--- src/rtl/mat_row_sequencer_if.sv ---
// Bundle of the sequencer's job-control, RAM and compute-unit channels.
// The master modport is the sequencer side; slave is the environment side.
interface mat_row_sequencer_if #(
    parameter int unsigned DATA_LEN     = 32,
    parameter int unsigned N            = 8,
    parameter int unsigned ADDRESS_SIZE = 4
);
    localparam int unsigned ROW_W = DATA_LEN * N;

    logic                    i_start;
    logic [ADDRESS_SIZE-1:0] i_src_base;
    logic [ADDRESS_SIZE-1:0] i_dst_base;
    logic [ADDRESS_SIZE:0]   i_num_rows;
    logic                    o_busy;
    logic                    o_done;
    logic [ADDRESS_SIZE-1:0] o_mem_read_address;
    logic [ROW_W-1:0]        i_mem_read_data;
    logic [ADDRESS_SIZE-1:0] o_mem_write_address;
    logic [ROW_W-1:0]        o_mem_write_data;
    logic                    o_mem_wr_en;
    logic [ROW_W-1:0]        o_row_data;
    logic                    o_row_valid;
    logic                    i_row_ready;
    logic [ROW_W-1:0]        i_res_data;
    logic                    i_res_valid;
    logic                    o_res_ready;

    modport master (
        input  i_start, i_src_base, i_dst_base, i_num_rows,
        input  i_mem_read_data, i_row_ready, i_res_data, i_res_valid,
        output o_busy, o_done, o_mem_read_address, o_mem_write_address,
        output o_mem_write_data, o_mem_wr_en, o_row_data, o_row_valid, o_res_ready
    );

    modport slave (
        output i_start, i_src_base, i_dst_base, i_num_rows,
        output i_mem_read_data, i_row_ready, i_res_data, i_res_valid,
        input  o_busy, o_done, o_mem_read_address, o_mem_write_address,
        input  o_mem_write_data, o_mem_wr_en, o_row_data, o_row_valid, o_res_ready
    );
endinterface

--- src/rtl/mat_row_sequencer.sv ---
// Walks a block of RAM rows through a row-wise compute unit and writes each
// result row back; sole owner of the RAM read and write ports.
module mat_row_sequencer #(
    parameter int unsigned DATA_LEN     = 32,
    parameter int unsigned N            = 8,
    parameter int unsigned ADDRESS_SIZE = 4
) (
    input  logic                i_clk,
    input  logic                i_rst_n,
    mat_row_sequencer_if.master bus
);
    localparam int unsigned AW    = ADDRESS_SIZE;
    localparam int unsigned IDX_W = ADDRESS_SIZE + 1;
    localparam int unsigned ROW_W = DATA_LEN * N;

    typedef enum logic [2:0] {
        S_IDLE, S_RD, S_WAIT, S_SEND, S_RES, S_WR, S_DONE
    } state_t;

    state_t           state_q, state_d;
    logic [IDX_W-1:0] idx_q, idx_d;
    logic [IDX_W-1:0] cnt_q, cnt_d;
    logic [AW-1:0]    src_q, src_d;
    logic [AW-1:0]    dst_q, dst_d;
    logic [AW-1:0]    rd_addr_q, rd_addr_d;
    logic [AW-1:0]    wr_addr_q, wr_addr_d;
    logic [ROW_W-1:0] wr_data_q, wr_data_d;
    logic             wr_en_q, wr_en_d;
    logic [ROW_W-1:0] row_data_q, row_data_d;
    logic             row_valid_q, row_valid_d;
    logic             res_ready_q, res_ready_d;
    logic             busy_q, busy_d;
    logic             done_q, done_d;

    // Next-state and next-output logic; strobes (wr_en, done) default low.
    always_comb begin
        state_d     = state_q;
        idx_d       = idx_q;
        cnt_d       = cnt_q;
        src_d       = src_q;
        dst_d       = dst_q;
        rd_addr_d   = rd_addr_q;
        wr_addr_d   = wr_addr_q;
        wr_data_d   = wr_data_q;
        wr_en_d     = 1'b0;
        row_data_d  = row_data_q;
        row_valid_d = row_valid_q;
        res_ready_d = res_ready_q;
        done_d      = 1'b0;

        unique case (state_q)
            S_IDLE: begin
                if (bus.i_start) begin
                    src_d = bus.i_src_base;
                    dst_d = bus.i_dst_base;
                    cnt_d = bus.i_num_rows;
                    idx_d = '0;
                    if (bus.i_num_rows == '0) begin
                        state_d = S_DONE;
                        done_d  = 1'b1;
                    end else begin
                        state_d   = S_RD;
                        rd_addr_d = bus.i_src_base;
                    end
                end
            end
            S_RD: state_d = S_WAIT;
            S_WAIT: begin
                row_data_d  = bus.i_mem_read_data;
                row_valid_d = 1'b1;
                state_d     = S_SEND;
            end
            S_SEND: begin
                if (bus.i_row_ready) begin
                    row_valid_d = 1'b0;
                    res_ready_d = 1'b1;
                    state_d     = S_RES;
                end
            end
            S_RES: begin
                if (bus.i_res_valid) begin
                    res_ready_d = 1'b0;
                    wr_data_d   = bus.i_res_data;
                    wr_addr_d   = AW'(dst_q + idx_q[AW-1:0]);
                    wr_en_d     = 1'b1;
                    state_d     = S_WR;
                end
            end
            S_WR: begin
                // The write lands at the end of this cycle, so the next read sees it.
                idx_d = idx_q + IDX_W'(1);
                if (idx_d == cnt_q) begin
                    state_d = S_DONE;
                    done_d  = 1'b1;
                end else begin
                    state_d   = S_RD;
                    rd_addr_d = AW'(src_q + idx_d[AW-1:0]);
                end
            end
            S_DONE: state_d = S_IDLE;
            default: state_d = S_IDLE;
        endcase

        busy_d = (state_d != S_IDLE);
    end

    // State and registered outputs.
    always_ff @(posedge i_clk or negedge i_rst_n) begin
        if (!i_rst_n) begin
            state_q     <= S_IDLE;
            idx_q       <= '0;
            cnt_q       <= '0;
            src_q       <= '0;
            dst_q       <= '0;
            rd_addr_q   <= '0;
            wr_addr_q   <= '0;
            wr_data_q   <= '0;
            wr_en_q     <= 1'b0;
            row_data_q  <= '0;
            row_valid_q <= 1'b0;
            res_ready_q <= 1'b0;
            busy_q      <= 1'b0;
            done_q      <= 1'b0;
        end else begin
            state_q     <= state_d;
            idx_q       <= idx_d;
            cnt_q       <= cnt_d;
            src_q       <= src_d;
            dst_q       <= dst_d;
            rd_addr_q   <= rd_addr_d;
            wr_addr_q   <= wr_addr_d;
            wr_data_q   <= wr_data_d;
            wr_en_q     <= wr_en_d;
            row_data_q  <= row_data_d;
            row_valid_q <= row_valid_d;
            res_ready_q <= res_ready_d;
            busy_q      <= busy_d;
            done_q      <= done_d;
        end
    end

    assign bus.o_busy              = busy_q;
    assign bus.o_done              = done_q;
    assign bus.o_mem_read_address  = rd_addr_q;
    assign bus.o_mem_write_address = wr_addr_q;
    assign bus.o_mem_write_data    = wr_data_q;
    assign bus.o_mem_wr_en         = wr_en_q;
    assign bus.o_row_data          = row_data_q;
    assign bus.o_row_valid         = row_valid_q;
    assign bus.o_res_ready         = res_ready_q;
endmodule

--- src/flat_wrapper.sv ---
// flat-port wrapper written by rule: the top's interface ports become plain ports
module mat_row_sequencer_flat 
#(
    parameter int unsigned DATA_LEN     = 32,
    parameter int unsigned N            = 8,
    parameter int unsigned ADDRESS_SIZE = 4
)
  (i_clk, i_rst_n, bus_i_start, bus_i_src_base, bus_i_dst_base, bus_i_num_rows, bus_i_mem_read_data, bus_i_row_ready, bus_i_res_data, bus_i_res_valid, bus_o_busy, bus_o_done, bus_o_mem_read_address, bus_o_mem_write_address, bus_o_mem_write_data, bus_o_mem_wr_en, bus_o_row_data, bus_o_row_valid, bus_o_res_ready);
  mat_row_sequencer_if #(.DATA_LEN(DATA_LEN), .N(N), .ADDRESS_SIZE(ADDRESS_SIZE)) bus_i ();
  input  logic i_clk;
  input  logic i_rst_n;
  input wire logic [$bits(bus_i.i_start)-1:0] bus_i_start;
  input wire logic [$bits(bus_i.i_src_base)-1:0] bus_i_src_base;
  input wire logic [$bits(bus_i.i_dst_base)-1:0] bus_i_dst_base;
  input wire logic [$bits(bus_i.i_num_rows)-1:0] bus_i_num_rows;
  input wire logic [$bits(bus_i.i_mem_read_data)-1:0] bus_i_mem_read_data;
  input wire logic [$bits(bus_i.i_row_ready)-1:0] bus_i_row_ready;
  input wire logic [$bits(bus_i.i_res_data)-1:0] bus_i_res_data;
  input wire logic [$bits(bus_i.i_res_valid)-1:0] bus_i_res_valid;
  output wire logic [$bits(bus_i.o_busy)-1:0] bus_o_busy;
  output wire logic [$bits(bus_i.o_done)-1:0] bus_o_done;
  output wire logic [$bits(bus_i.o_mem_read_address)-1:0] bus_o_mem_read_address;
  output wire logic [$bits(bus_i.o_mem_write_address)-1:0] bus_o_mem_write_address;
  output wire logic [$bits(bus_i.o_mem_write_data)-1:0] bus_o_mem_write_data;
  output wire logic [$bits(bus_i.o_mem_wr_en)-1:0] bus_o_mem_wr_en;
  output wire logic [$bits(bus_i.o_row_data)-1:0] bus_o_row_data;
  output wire logic [$bits(bus_i.o_row_valid)-1:0] bus_o_row_valid;
  output wire logic [$bits(bus_i.o_res_ready)-1:0] bus_o_res_ready;
  assign bus_i.i_start = bus_i_start;
  assign bus_i.i_src_base = bus_i_src_base;
  assign bus_i.i_dst_base = bus_i_dst_base;
  assign bus_i.i_num_rows = bus_i_num_rows;
  assign bus_i.i_mem_read_data = bus_i_mem_read_data;
  assign bus_i.i_row_ready = bus_i_row_ready;
  assign bus_i.i_res_data = bus_i_res_data;
  assign bus_i.i_res_valid = bus_i_res_valid;
  assign bus_o_busy = bus_i.o_busy;
  assign bus_o_done = bus_i.o_done;
  assign bus_o_mem_read_address = bus_i.o_mem_read_address;
  assign bus_o_mem_write_address = bus_i.o_mem_write_address;
  assign bus_o_mem_write_data = bus_i.o_mem_write_data;
  assign bus_o_mem_wr_en = bus_i.o_mem_wr_en;
  assign bus_o_row_data = bus_i.o_row_data;
  assign bus_o_row_valid = bus_i.o_row_valid;
  assign bus_o_res_ready = bus_i.o_res_ready;
  mat_row_sequencer #(.DATA_LEN(DATA_LEN), .N(N), .ADDRESS_SIZE(ADDRESS_SIZE)) u_core (.i_clk(i_clk), .i_rst_n(i_rst_n), .bus(bus_i));
endmodule
--- config.mk ---
export PLATFORM = ihp-sg13g2
export DESIGN_NAME = mat_row_sequencer_flat
export DESIGN_NICKNAME = d
export VERILOG_FILES = /design/src/rtl/mat_row_sequencer_if.sv /design/src/rtl/mat_row_sequencer.sv /design/src/flat_wrapper.sv
export SDC_FILE = /design/constraint.sdc
export NUM_CORES = 1
export LEC_CHECK = 0
export ABC_AREA = 1
export BUFFER_PORTS_ARGS = -buffer_cell sg13g2_buf_4
export CAP_MARGIN = 20
export CORE_AREA = 18 18 346 349
export DETAILED_ROUTE_END_ITERATION = 7
export DIE_AREA = 0 0 364 367
export GPL_TIMING_DRIVEN = 0
export PLACE_DENSITY = 0.71
export SLEW_MARGIN = 20
export SYNTH_ARGS = -nofsm -noshare
export SYNTH_HDL_FRONTEND = slang
export SYNTH_SLANG_ARGS = --single-unit
--- constraint.sdc ---
create_clock -name i_clk -period 2.84 [get_ports i_clk]
set_clock_uncertainty 0.15 [all_clocks]
set_input_delay 0.142 -clock i_clk [delete_from_list [all_inputs] [get_ports i_clk]]
set_output_delay 0.142 -clock i_clk [all_outputs]
set_load 0.1 [all_outputs]
==> results of run 1 <==
==> registers in the layout, summed over array words and instances (netlist names) <==
register / cells
u_core.bus.o_row_data: 256
u_core.idx_q: 5
u_core.bus.o_busy: 1
u_core.bus.o_row_valid: 1
u_core.dst_q: 4
u_core.bus.o_mem_read_address: 4
u_core.bus.o_mem_write_data: 256
u_core.src_q: 4
u_core.bus.o_mem_write_address: 4
u_core.cnt_q: 5
u_core.bus.o_res_ready: 1
u_core.bus.o_mem_wr_en: 1
u_core.bus.o_done: 1
u_core.state_q: 3
==> cell type report <==
type	instances	area, sq um	area share
flip-flops and latches	546	26750	0.3949
repair buffers	1745	25110	0.3707
multi-input cells	656	10650	0.1573
clock buffers	98	4445	0.06563
plain buffers	65	618.7	0.009134
inverters	28	152.4	0.002250
diodes	1	5.443	0.00008036
==> path summary, 6_finish.rpt <==
path | to | slack [ps]
max | u_core.bus.o_row_data[124]$_DFFE_PN0P_ | 730
max reg2reg | u_core.bus.o_row_data[124]$_DFFE_PN0P_ | 730
min reg2reg | u_core.bus.o_mem_read_address[0]$_DFFE_PN0P_ | 140
min in group asynchronous | u_core.bus.o_row_data[210]$_DFFE_PN0P_ | 240
max in group asynchronous | u_core.bus.o_row_data[141]$_DFFE_PN0P_ | 1480
min | u_core.bus.o_mem_wr_en$_DFF_PN0_ | -7
==> cell usage after synthesis <==
cell and count:
a21oi_1 15, buf_1 36, buf_16 2, buf_2 23, buf_4 4, dfrbpq_1 546
inv_1 28, mux2_1 515, nand2_1 37, nand2_2 12, nand2b_1 3, nand2b_2 2
nand3_1 11, nand4_1 1, nor2_1 15, nor2_2 3, nor2b_1 3, nor2b_2 1
nor3_1 4, o21ai_1 19, xnor2_1 8, xor2_1 7
==> cell families (layout without fill, tap and decap cells) <==
logic type             count (synthesis)  count (layout)
multiplexers                         515             515
flip-flops                           546             546
XOR/XNOR                              15              15
other                                  0               1
AO/OA/AOI/OAI                         34              34
AND/OR/NAND/NOR                       92              92
buffers and inverters                 93            1936
==> per-layer routing <==
layer	vias up	share of wire	global-route usage
Metal5	-	0.0019	0.0007651
Metal4	22	0.042	0.007901
Metal1	8683	-	-
Metal3	658	0.43	0.2230
Metal2	9841	0.52	0.3586
==> where the power goes <==
group | total, mW | internal [mW] | switching [mW]
clock network | 7.58 | 5.01 | 2.57
logic | 24.4 | 7.47 | 16.9
registers | 17.6 | 15.8 | 1.74
==> critical path, cell delays in order, from the launching register on <==
cell and delay, ps:
dfrbpq_1 170, buf_4 100, nor2_1 70, nand2_1 50, buf_1 160, buf_2 160
buf_1 340, buf_2 200, buf_1 290, mux2_1 280
==> stage by stage <==
step	hold slack, ps	setup TNS (ps)	area (sq um)
floorplan	89.01	0	38170
global placement	132.7	-521220	53470
detailed placement	136.6	0	54650
CTS	-176.2	0	67630
global route	-31.74	0	67740
finish	-6.633	0	67740
==> results by group, run 1 <==
Clocking
  – CTS tree: built
  – CTS sink count: 546
  – Max clock buf depth: 3
  – Clock buffer count from CTS: 86
  – Root Buffer: buf_16
  – Clk slew on worst S/H paths: ~30 ps
  – Clock latency at the later pin of the worst-skew pair: between 300 and 400 ps
  – Hold-fix buffers, CTS: 523
  – H-tree levels: 4
  – Postcts setup bufs: 0
  – Number of gates resized after cts: 0

Placed design
  – RePlAce Congestion: roughly 0.69
  – Placement Setup Slack: approximately 760 ps
  – Inst Count DP: between 2000 and 3000
  – DP Wirelength: 111.4 mm
  – PortBufs: around 1100

Floorplan
  – Die Wd: about 360 microns
  – Starting Density: 0.3546
  – I/O pin total: about 1100
  – Die height: roughly 370 microns
  – # Taps: 0
  – Die Area: 133600 sq um
  – Placeable Area: 107700 sq um
  – Row count: between 80 and 90

Drt
  – Wire per inst: between 40 and 50 microns
  – Antenna-violating nets left: 0
  – Post-route DRC: 0
  – Via count: 19200
  – Wire length on Metal4: approximately 6.4 mm
  – Post-Route WL: about 150 mm
  – Initial drt markers: roughly 1400
  – Metal3 Wirelength: roughly 67 mm
  – Metal2 Routed Length: 81.15 mm
  – Drt pass-1 iters: 5
  – Vias per inst: 6.118

Timing
  – Hold slack: -6.633 ps
  – Final worst slack: 727.0 ps
  – Setup Viol. Count Final: 0
  – Final period util: 0.7440
  – Unrepaired setup endpoints after global routing: no
  – Slew @ Worst Pin: 394.8 ps
  – Pins Over Slew Limit: 0
  – Min cycle time layout: about 2100 ps
  – FMAX: 0.4733 GHz
  – Max-fanout violation count: 1
  – Final Hold Viols: 1
  – Slew HR: 0.8425

Global route
  – Initial antenna violation count: 7
  – Largest net degree at the start of global routing: 17
  – Remaining global-route overflow: 0
  – First-pass GRT wire length: approximately 200 mm
  – GRT Overall Usage: 0.1439
  – Number of global-route vias before repair: roughly 20000

Worst hold path
  – Hold_sp: bus_i_res_valid
  – Worst Hold Depth: 4
  – Worst min path class: input port to flip-flop

Layout
  – # fillers: ~4400
  – NumNets Final: approximately 3700
  – Commonest non-fill, non-tap cell in the layout: buf_4
  – Most frequent cells in the layout: buf_4, dfrbpq_1, dlygate4sd3_1
  – Finished Core Util: 0.6292
  – Area Overhead vs Synth: 77.45%
  – Share of cells above drive strength 1: 0.3821
  – Final Non-Filler Cells: around 3100

Power and ir drop
  – P_leak: ~3400 nW
  – Pwr dens: roughly 730 nW/um^2
  – Total power: about 50 mW
  – Peak supply drop: ~15000 uV

Critical path
  – Endpoint class of the critical path: flip-flop
  – WP data arrival: between 2000 and 2500 ps
  – Worst EP required: around 2900 ps
  – Reg2reg start: u_core.state_q[2]$_DFF_PN0_
  – R2R cell count: 9
  – Crit. Startpoint: u_core.state_q[2]$_DFF_PN0_
  – Critical path class: flip-flop to flip-flop
  – CP startpoint kind: flip-flop
  – Max FO, Critical Path: 8

Synthesis
  – Post-Syn Instances: between 1000 and 1500
  – Post-synthesis sequential area ratio: 0.7007
  – Syn Area/Cell: between 20 and 30 sq um
  – Multiplexer share of the synthesized area: 0.2448
  – Syn_nets: about 1800
  – Synthesized cell area: between 30000 and 40000 sq um
  – Cell variety after synth: 22
  – Yosys reg bits: about 550
  – Top cell type by total area after synthesis: dfrbpq_1
  – Compound-Gate Fraction of Synth Area: 0.008080
  – Leading post-synthesis cells by cell area: dfrbpq_1, mux2_1, nand2_1
  – Post-synthesis xor/xnor area fraction: 0.005704
  – Ys Warns: 1
  – Simple-Gate Fraction of Synth Area: 0.02053
  – Area share of the largest cell type after synthesis: 0.7007
  – Largest family of logic cells by synthesized area: multiplexers

Outcome
  – Failing checks: hold timing, fanout limit
  – Status: finished with violations

Job
  – # Max-Cap Violations: 0
Note: power is estimated with default switching activity, not from simulation.
==> inputs of run 2 (changes only) <==
Settings changed: PLACE_DENSITY 0.71 to 0.73.
Clock period 2.84 ns to 1.7 ns, I/O delays scaled along.
==> run 2 against run 1 <==
- the flow finishes with violations (fanout limit, setup timing)
- cell area up 0.28%
- sequential power up 68%
- wire length up 3.0%
- final cell count up 0.16%
- power up 68%
- clock power up 68%
- count of clock-buffer cells in the layout unchanged
- global-route usage up 0.24 points
- core utilization up 0.18 points
- first-iteration DRC count up 2.7%
- flip-flop and latch count unchanged
- hold slack better by 150 ps
==> results by group, run 2 (synthesized netlist as in run 1, its figures left out) <==
Outcome
  – Status: finished with violations
  – Failing checks: fanout limit, setup timing

Timing
  – Pins Over Slew Limit: 0
  – Setup Viol. Count Final: 5
  – Final worst slack: -14.89 ps
  – Min cycle time layout: between 1500 and 2000 ps
  – Slew HR: 0.8328
  – Hold slack: 142.1 ps
  – Final period util: 1.009
  – FMAX: just under 0.6 GHz
  – Max-fanout violation count: 1
  – Slew @ Worst Pin: around 420 ps
  – Final Hold Viols: 0

Clocking
  – CTS sink count: approximately 550
  – Clock latency at the later pin of the worst-skew pair: approximately 330 ps
  – Clk slew on worst S/H paths: about 30 ps
  – Max clock buf depth: 3
  – CTS tree: built
  – Clock buffer count from CTS: 86
  – H-tree levels: 4
  – Root Buffer: buf_16

Drt
  – Metal3 Wirelength: between 60 and 70 mm
  – Post-route DRC: 0
  – Wire per inst: between 50 and 60 microns
  – Via count: slightly below 20000
  – Wire length on Metal4: about 9.1 mm
  – Post-Route WL: roughly 160 mm
  – Metal2 Routed Length: ~84 mm
  – Vias per inst: a little over 6
  – Antenna-violating nets left: 0
  – Drt pass-1 iters: 4
  – Initial drt markers: ~1500

Layout
  – Share of cells above drive strength 1: 0.3950
  – Final Non-Filler Cells: approximately 3100
  – # fillers: approximately 4300
  – Area Overhead vs Synth: 77.95%
  – NumNets Final: 3664
  – Most frequent cells in the layout: buf_4, dfrbpq_1, dlygate4sd3_1
  – Finished Core Util: 0.6310
  – ANT cells: 0
  – Commonest non-fill, non-tap cell in the layout: buf_4

Floorplan
  – # Taps: 0
  – Die height: 367 microns
  – Die Wd: between 300 and 400 microns
  – Placeable Area: ~110000 sq um
  – Row count: 87
  – Starting Density: 0.3546
  – I/O pin total: approximately 1100
  – Die Area: about 130000 sq um

Critical path
  – CP max stage delay: 220 ps
  – Endpoint class of the critical path: flip-flop
  – Slowest CP cell: mux2_1
  – Worst EP required: 1770 ps
  – WP data arrival: 1790 ps
  – Max FO, Critical Path: 8
  – Critical path class: flip-flop to flip-flop
  – Critical path cell sequence: nor2_1 -> nand3_1 -> buf_2 -> buf_1 -> buf_2 -> buf_1 -> buf_2 -> mux2_1
  – CP startpoint kind: flip-flop
  – R2R cell count: 8
  – Most used cell, CP: buf_2

Power and ir drop
  – Internal power: 47.39 mW
  – Seq pwr share: 0.354
  – Fraction of power consumed by combinational cells: 0.493
  – Clock share of power: 0.153
  – Pwr dens: around 1200 nW/um^2
  – P_leak: 3399 nW
  – Net Sw Power: 35.78 mW
  – Peak supply drop: about 21000 uV
  – Sw frac: 0.4302

Placed design
  – RePlAce Congestion: approximately 0.67
  – Inst Count DP: 2509
  – PortBufs: 1054
  – DP Wirelength: between 100 and 150 mm

Global route
  – First-pass GRT wire length: around 210 mm
  – Remaining global-route overflow: 0
  – Initial antenna violation count: 3
  – Number of global-route vias before repair: 20320
  – Largest net degree at the start of global routing: 17
  – GRT Overall Usage: 0.1464

Job
  – # Max-Cap Violations: 0

Worst hold path
  – Worst Hold Depth: 2
  – Worst min path class: flip-flop to flip-flop
==> run 2: cell count changes in the layout (fill, tap and decap cells not counted) <==
cell / previous run / this run
buf_1: 198 / 158
nand2_1: 37 / 36
dlygate4sd3_1: 529 / 533
buf_2: 23 / 58
buf_4: 1058 / 1065
antennanp: 1 / 0
nand2_2: 12 / 13
==> run 2: area by class of cell <==
cell class              instances  area [sq um]  share of cell area
flip-flops and latches        546         26750              0.3938
multi-input cells             656         10660              0.1569
repair buffers               1752         25310              0.3726
inverters                      28         152.4            0.002244
plain buffers                  64         616.9            0.009081
clock buffers                  98          4445             0.06544
==> run 2: through the flow <==
stage	instance area, sq um	power (mW)	TNS, ps	setup WS [ps]
floorplan	38170	55.95	0	385.5
global placement	53470	67.77	-1086880	-2323
detailed placement	54630	68.25	-39000	-331.8
CTS	67720	81.74	-0.4090	-0.4090
global route	67930	84.90	-102.1	-22.66
finish	67930	83.17	-43.90	-14.89
==> run 2: power groups by stage <==
stage	clock network, mW	logic [mW]	registers, mW
2_1_floorplan	0	6.52	49.4
3_3_place_gp	0	38.7	29.1
3_5_place_dp	0	39.2	29.0
4_1_cts	12.5	40.3	29.0
5_1_grt	13.1	41.9	29.8
6_report	12.7	41.0	29.5
==> run 2: path summary, 6_finish.rpt <==
| path | endpoint | start | slack [ps] |
|---|---|---|---|
| worst max-delay path | u_core.bus.o_mem_write_data[101]$_DFFE_PN0P_ | u_core.state_q[0]$_DFF_PN0_ | -10 |
| worst min-delay path | u_core.src_q[1]$_DFFE_PN0P_ | u_core.src_q[1]$_DFFE_PN0P_ | 140 |
| worst max register to register | u_core.bus.o_mem_write_data[101]$_DFFE_PN0P_ | u_core.state_q[0]$_DFF_PN0_ | -10 |
| worst min register to register | u_core.src_q[1]$_DFFE_PN0P_ | u_core.src_q[1]$_DFFE_PN0P_ | 140 |
| max in group asynchronous | u_core.bus.o_row_data[157]$_DFFE_PN0P_ | i_rst_n | 230 |
| min in group asynchronous | u_core.bus.o_mem_write_data[87]$_DFFE_PN0P_ | i_rst_n | 370 |
==> run 2: worst max-delay path, delay by kind of cell, from the launching register on <==
| family | cells | cell delay (ps) |
|---|---|---|
| buffers and inverters | 5 | 920 |
| DFF | 1 | 210 |
| muxes | 1 | 220 |
| and+or+nand+nor | 2 | 110 |
==> run 2: routing by layer <==
layer | vias to the layer above | share of wire | global-route usage
Metal1 | 8689 | - | -
Metal2 | 9978 | 0.53 | 0.3706
Metal3 | 844 | 0.42 | 0.2187
Metal4 | 24 | 0.057 | 0.01335
Metal5 | - | 0.0021 | 0
==> run 2: what timing repair did <==
item | CTS | global route
setup buffers | 2 | 3
pin swaps | 1 | 1
endpoints found under the setup margin | 296 | 126
hold buffers | 523 | 10
gates resized for setup | 38 | 10
hold endpoints to repair | 537 | 12
==> inputs of run 3 (changes only) <==
Settings changed: PLACE_DENSITY 0.73 to 0.67.
==> run 3 against run 2 <==
- the flow finishes with violations (fanout limit)
- highest routed layer unchanged
- largest power group unchanged
- register-to-register slack improved by 40 ps
- clock power about the same
- combinational power hardly changed
- final cell count about the same
==> results by group, run 3 (synthesized netlist as in run 1, its figures left out) <==
Drt
  – Wire length on Metal4: 4.696 mm
  – Initial drt markers: 1209
  – Vias per inst: a little under 6
  – Metal2 Routed Length: 78.31 mm
  – Wire per inst: between 40 and 50 microns
  – Drt pass-1 iters: 4
  – Metal3 Wirelength: 65.12 mm
  – Via count: around 19000
  – Post-Route WL: 148.2 mm
  – Post-route DRC: 0
  – Antenna-violating nets left: 0

Floorplan
  – I/O pin total: roughly 1100
  – Die height: about 370 microns
  – Row count: 87
  – # Taps: 0
  – Starting Density: 0.3546
  – Placeable Area: ~110000 sq um
  – Die Wd: 364 microns
  – Die Area: ~130000 sq um

Power and ir drop
  – Fraction of power consumed by combinational cells: 0.493
  – Sw frac: 0.4258
  – Clock share of power: 0.153
  – P_leak: about 3400 nW
  – Internal power: about 47 mW
  – Total power: ~83 mW
  – Net Sw Power: about 35 mW
  – Peak supply drop: 17280 uV
  – Seq pwr share: 0.355
  – Pwr dens: ~1200 nW/um^2

Clocking
  – CTS sink count: ~550
  – H-tree levels: 4
  – Max clock buf depth: 3
  – CTS tree: built
  – Clock buffer count from CTS: between 80 and 90
  – Clk slew on worst S/H paths: 30 ps
  – Clock latency at the later pin of the worst-skew pair: 330 ps
  – Root Buffer: buf_16

Global route
  – Largest net degree at the start of global routing: 17
  – Initial antenna violation count: 0
  – Remaining global-route overflow: 0
  – First-pass GRT wire length: 198.0 mm
  – GRT Overall Usage: 0.1381
  – Number of global-route vias before repair: between 20000 and 25000

Layout
  – ANT cells: 0
  – Share of cells above drive strength 1: 0.3964
  – Most frequent cells in the layout: buf_4, dfrbpq_1, dlygate4sd3_1
  – NumNets Final: around 3700
  – Final instance area: 67970 sq um
  – Area Overhead vs Synth: 78.07%
  – Commonest non-fill, non-tap cell in the layout: buf_4
  – Final Non-Filler Cells: 3146

Critical path
  – WP data arrival: between 1500 and 2000 ps
  – Critical path class: flip-flop to flip-flop
  – Endpoint class of the critical path: flip-flop
  – Worst EP required: about 1800 ps
  – CP startpoint kind: flip-flop
  – Max FO, Critical Path: 8

Placed design
  – Inst Count DP: roughly 2500
  – DP Wirelength: around 110 mm
  – Area post-placement: ~55000 sq um
  – RePlAce Congestion: around 0.67
  – PortBufs: 1054

Timing
  – Slew @ Worst Pin: a little over 300 ps
  – FMAX: about 0.60 GHz
  – Setup Viol. Count Final: 0
  – Total negative slack: 0 ps
  – Slew HR: 0.8764
  – Max-fanout violation count: 1
  – Min cycle time layout: around 1700 ps
  – Final period util: 0.9861
  – Final Hold Viols: 0
  – Pins Over Slew Limit: 0

Outcome
  – Failing checks: fanout limit
  – Status: finished with violations

Job
  – # Max-Cap Violations: 0

Worst hold path
  – Worst min path class: input port to async pin
## run 3: final timing paths
kind | from | endpoint | slack [ps] | cells after the start
setup / recovery | u_core.state_q[0]$_DFF_PN0_ | u_core.bus.o_mem_write_data[188]$_DFFE_PN0P_ | 20 | 8
setup reg to reg | u_core.state_q[0]$_DFF_PN0_ | u_core.bus.o_mem_write_data[188]$_DFFE_PN0P_ | 20 | 8
hold / removal | i_rst_n | u_core.bus.o_mem_write_data[1]$_DFFE_PN0P_ | 30 | 2
hold reg to reg | u_core.bus.o_row_valid$_DFFE_PN0P_ | u_core.bus.o_row_valid$_DFFE_PN0P_ | 140 | 2
max in group asynchronous | i_rst_n | u_core.bus.o_mem_read_address[0]$_DFFE_PN0P_ | 430 | 6
min in group i_clk | u_core.bus.o_row_valid$_DFFE_PN0P_ | u_core.bus.o_row_valid$_DFFE_PN0P_ | 140 | 2
## run 3: metal layers
| metal | vias to the layer above | part of all wire | track usage |
|---|---|---|---|
| Metal1 | 8697 | - | - |
| Metal2 | 9369 | 0.53 | 0.3399 |
| Metal3 | 531 | 0.44 | 0.2181 |
| Metal4 | 7 | 0.032 | 0.007327 |
| Metal5 | - | 0.00043 | 0 |
## run 3: critical path, stage by stage, from the launching register on
cell	delay (ps)
dfrbpq_1	220
nor2_1	80
nand3_1	40
buf_2	130
buf_1	160
buf_2	190
buf_1	170
buf_2	200
mux2_1	210
## run 3: repair_timing
item,in CTS,in global routing
resized for setup,24,31
pin swaps,2,1
endpoints found under the hold margin,537,15
setup endpoints to repair,314,276
setup buffers,5,1
hold buffers,523,10
## run 3: power groups by stage
stage               combinational, mW  sequential (mW)  clock, mW
floorplan                        6.52             49.4          0
global placement                 38.6             29.1          0
detailed placement               39.1             29.0          0
CTS                              40.1             29.0       12.5
global route                     41.6             29.7       13.0
finish                           40.7             29.3       12.6
## run 3: final cells by class
cell class	count	area, sq um
clock buffers	98	4445
flip-flops and latches	546	26750
multi-input cells	656	10660
inverters	28	152.4
repair buffers	1754	25350
plain buffers	64	615.1
fillers	4433	39680
## run 3: through the flow
step	setup WS [ps]	hold WS (ps)	util
after floorplan	385.5	32.01	-
after global placement	-2388	122.2	0.4967
after detailed placement	-424.7	124.5	0.5076
after CTS	2.996	-232.9	0.6290
after global routing	-16.05	28.27	0.6314
final	23.69	34.14	0.6314
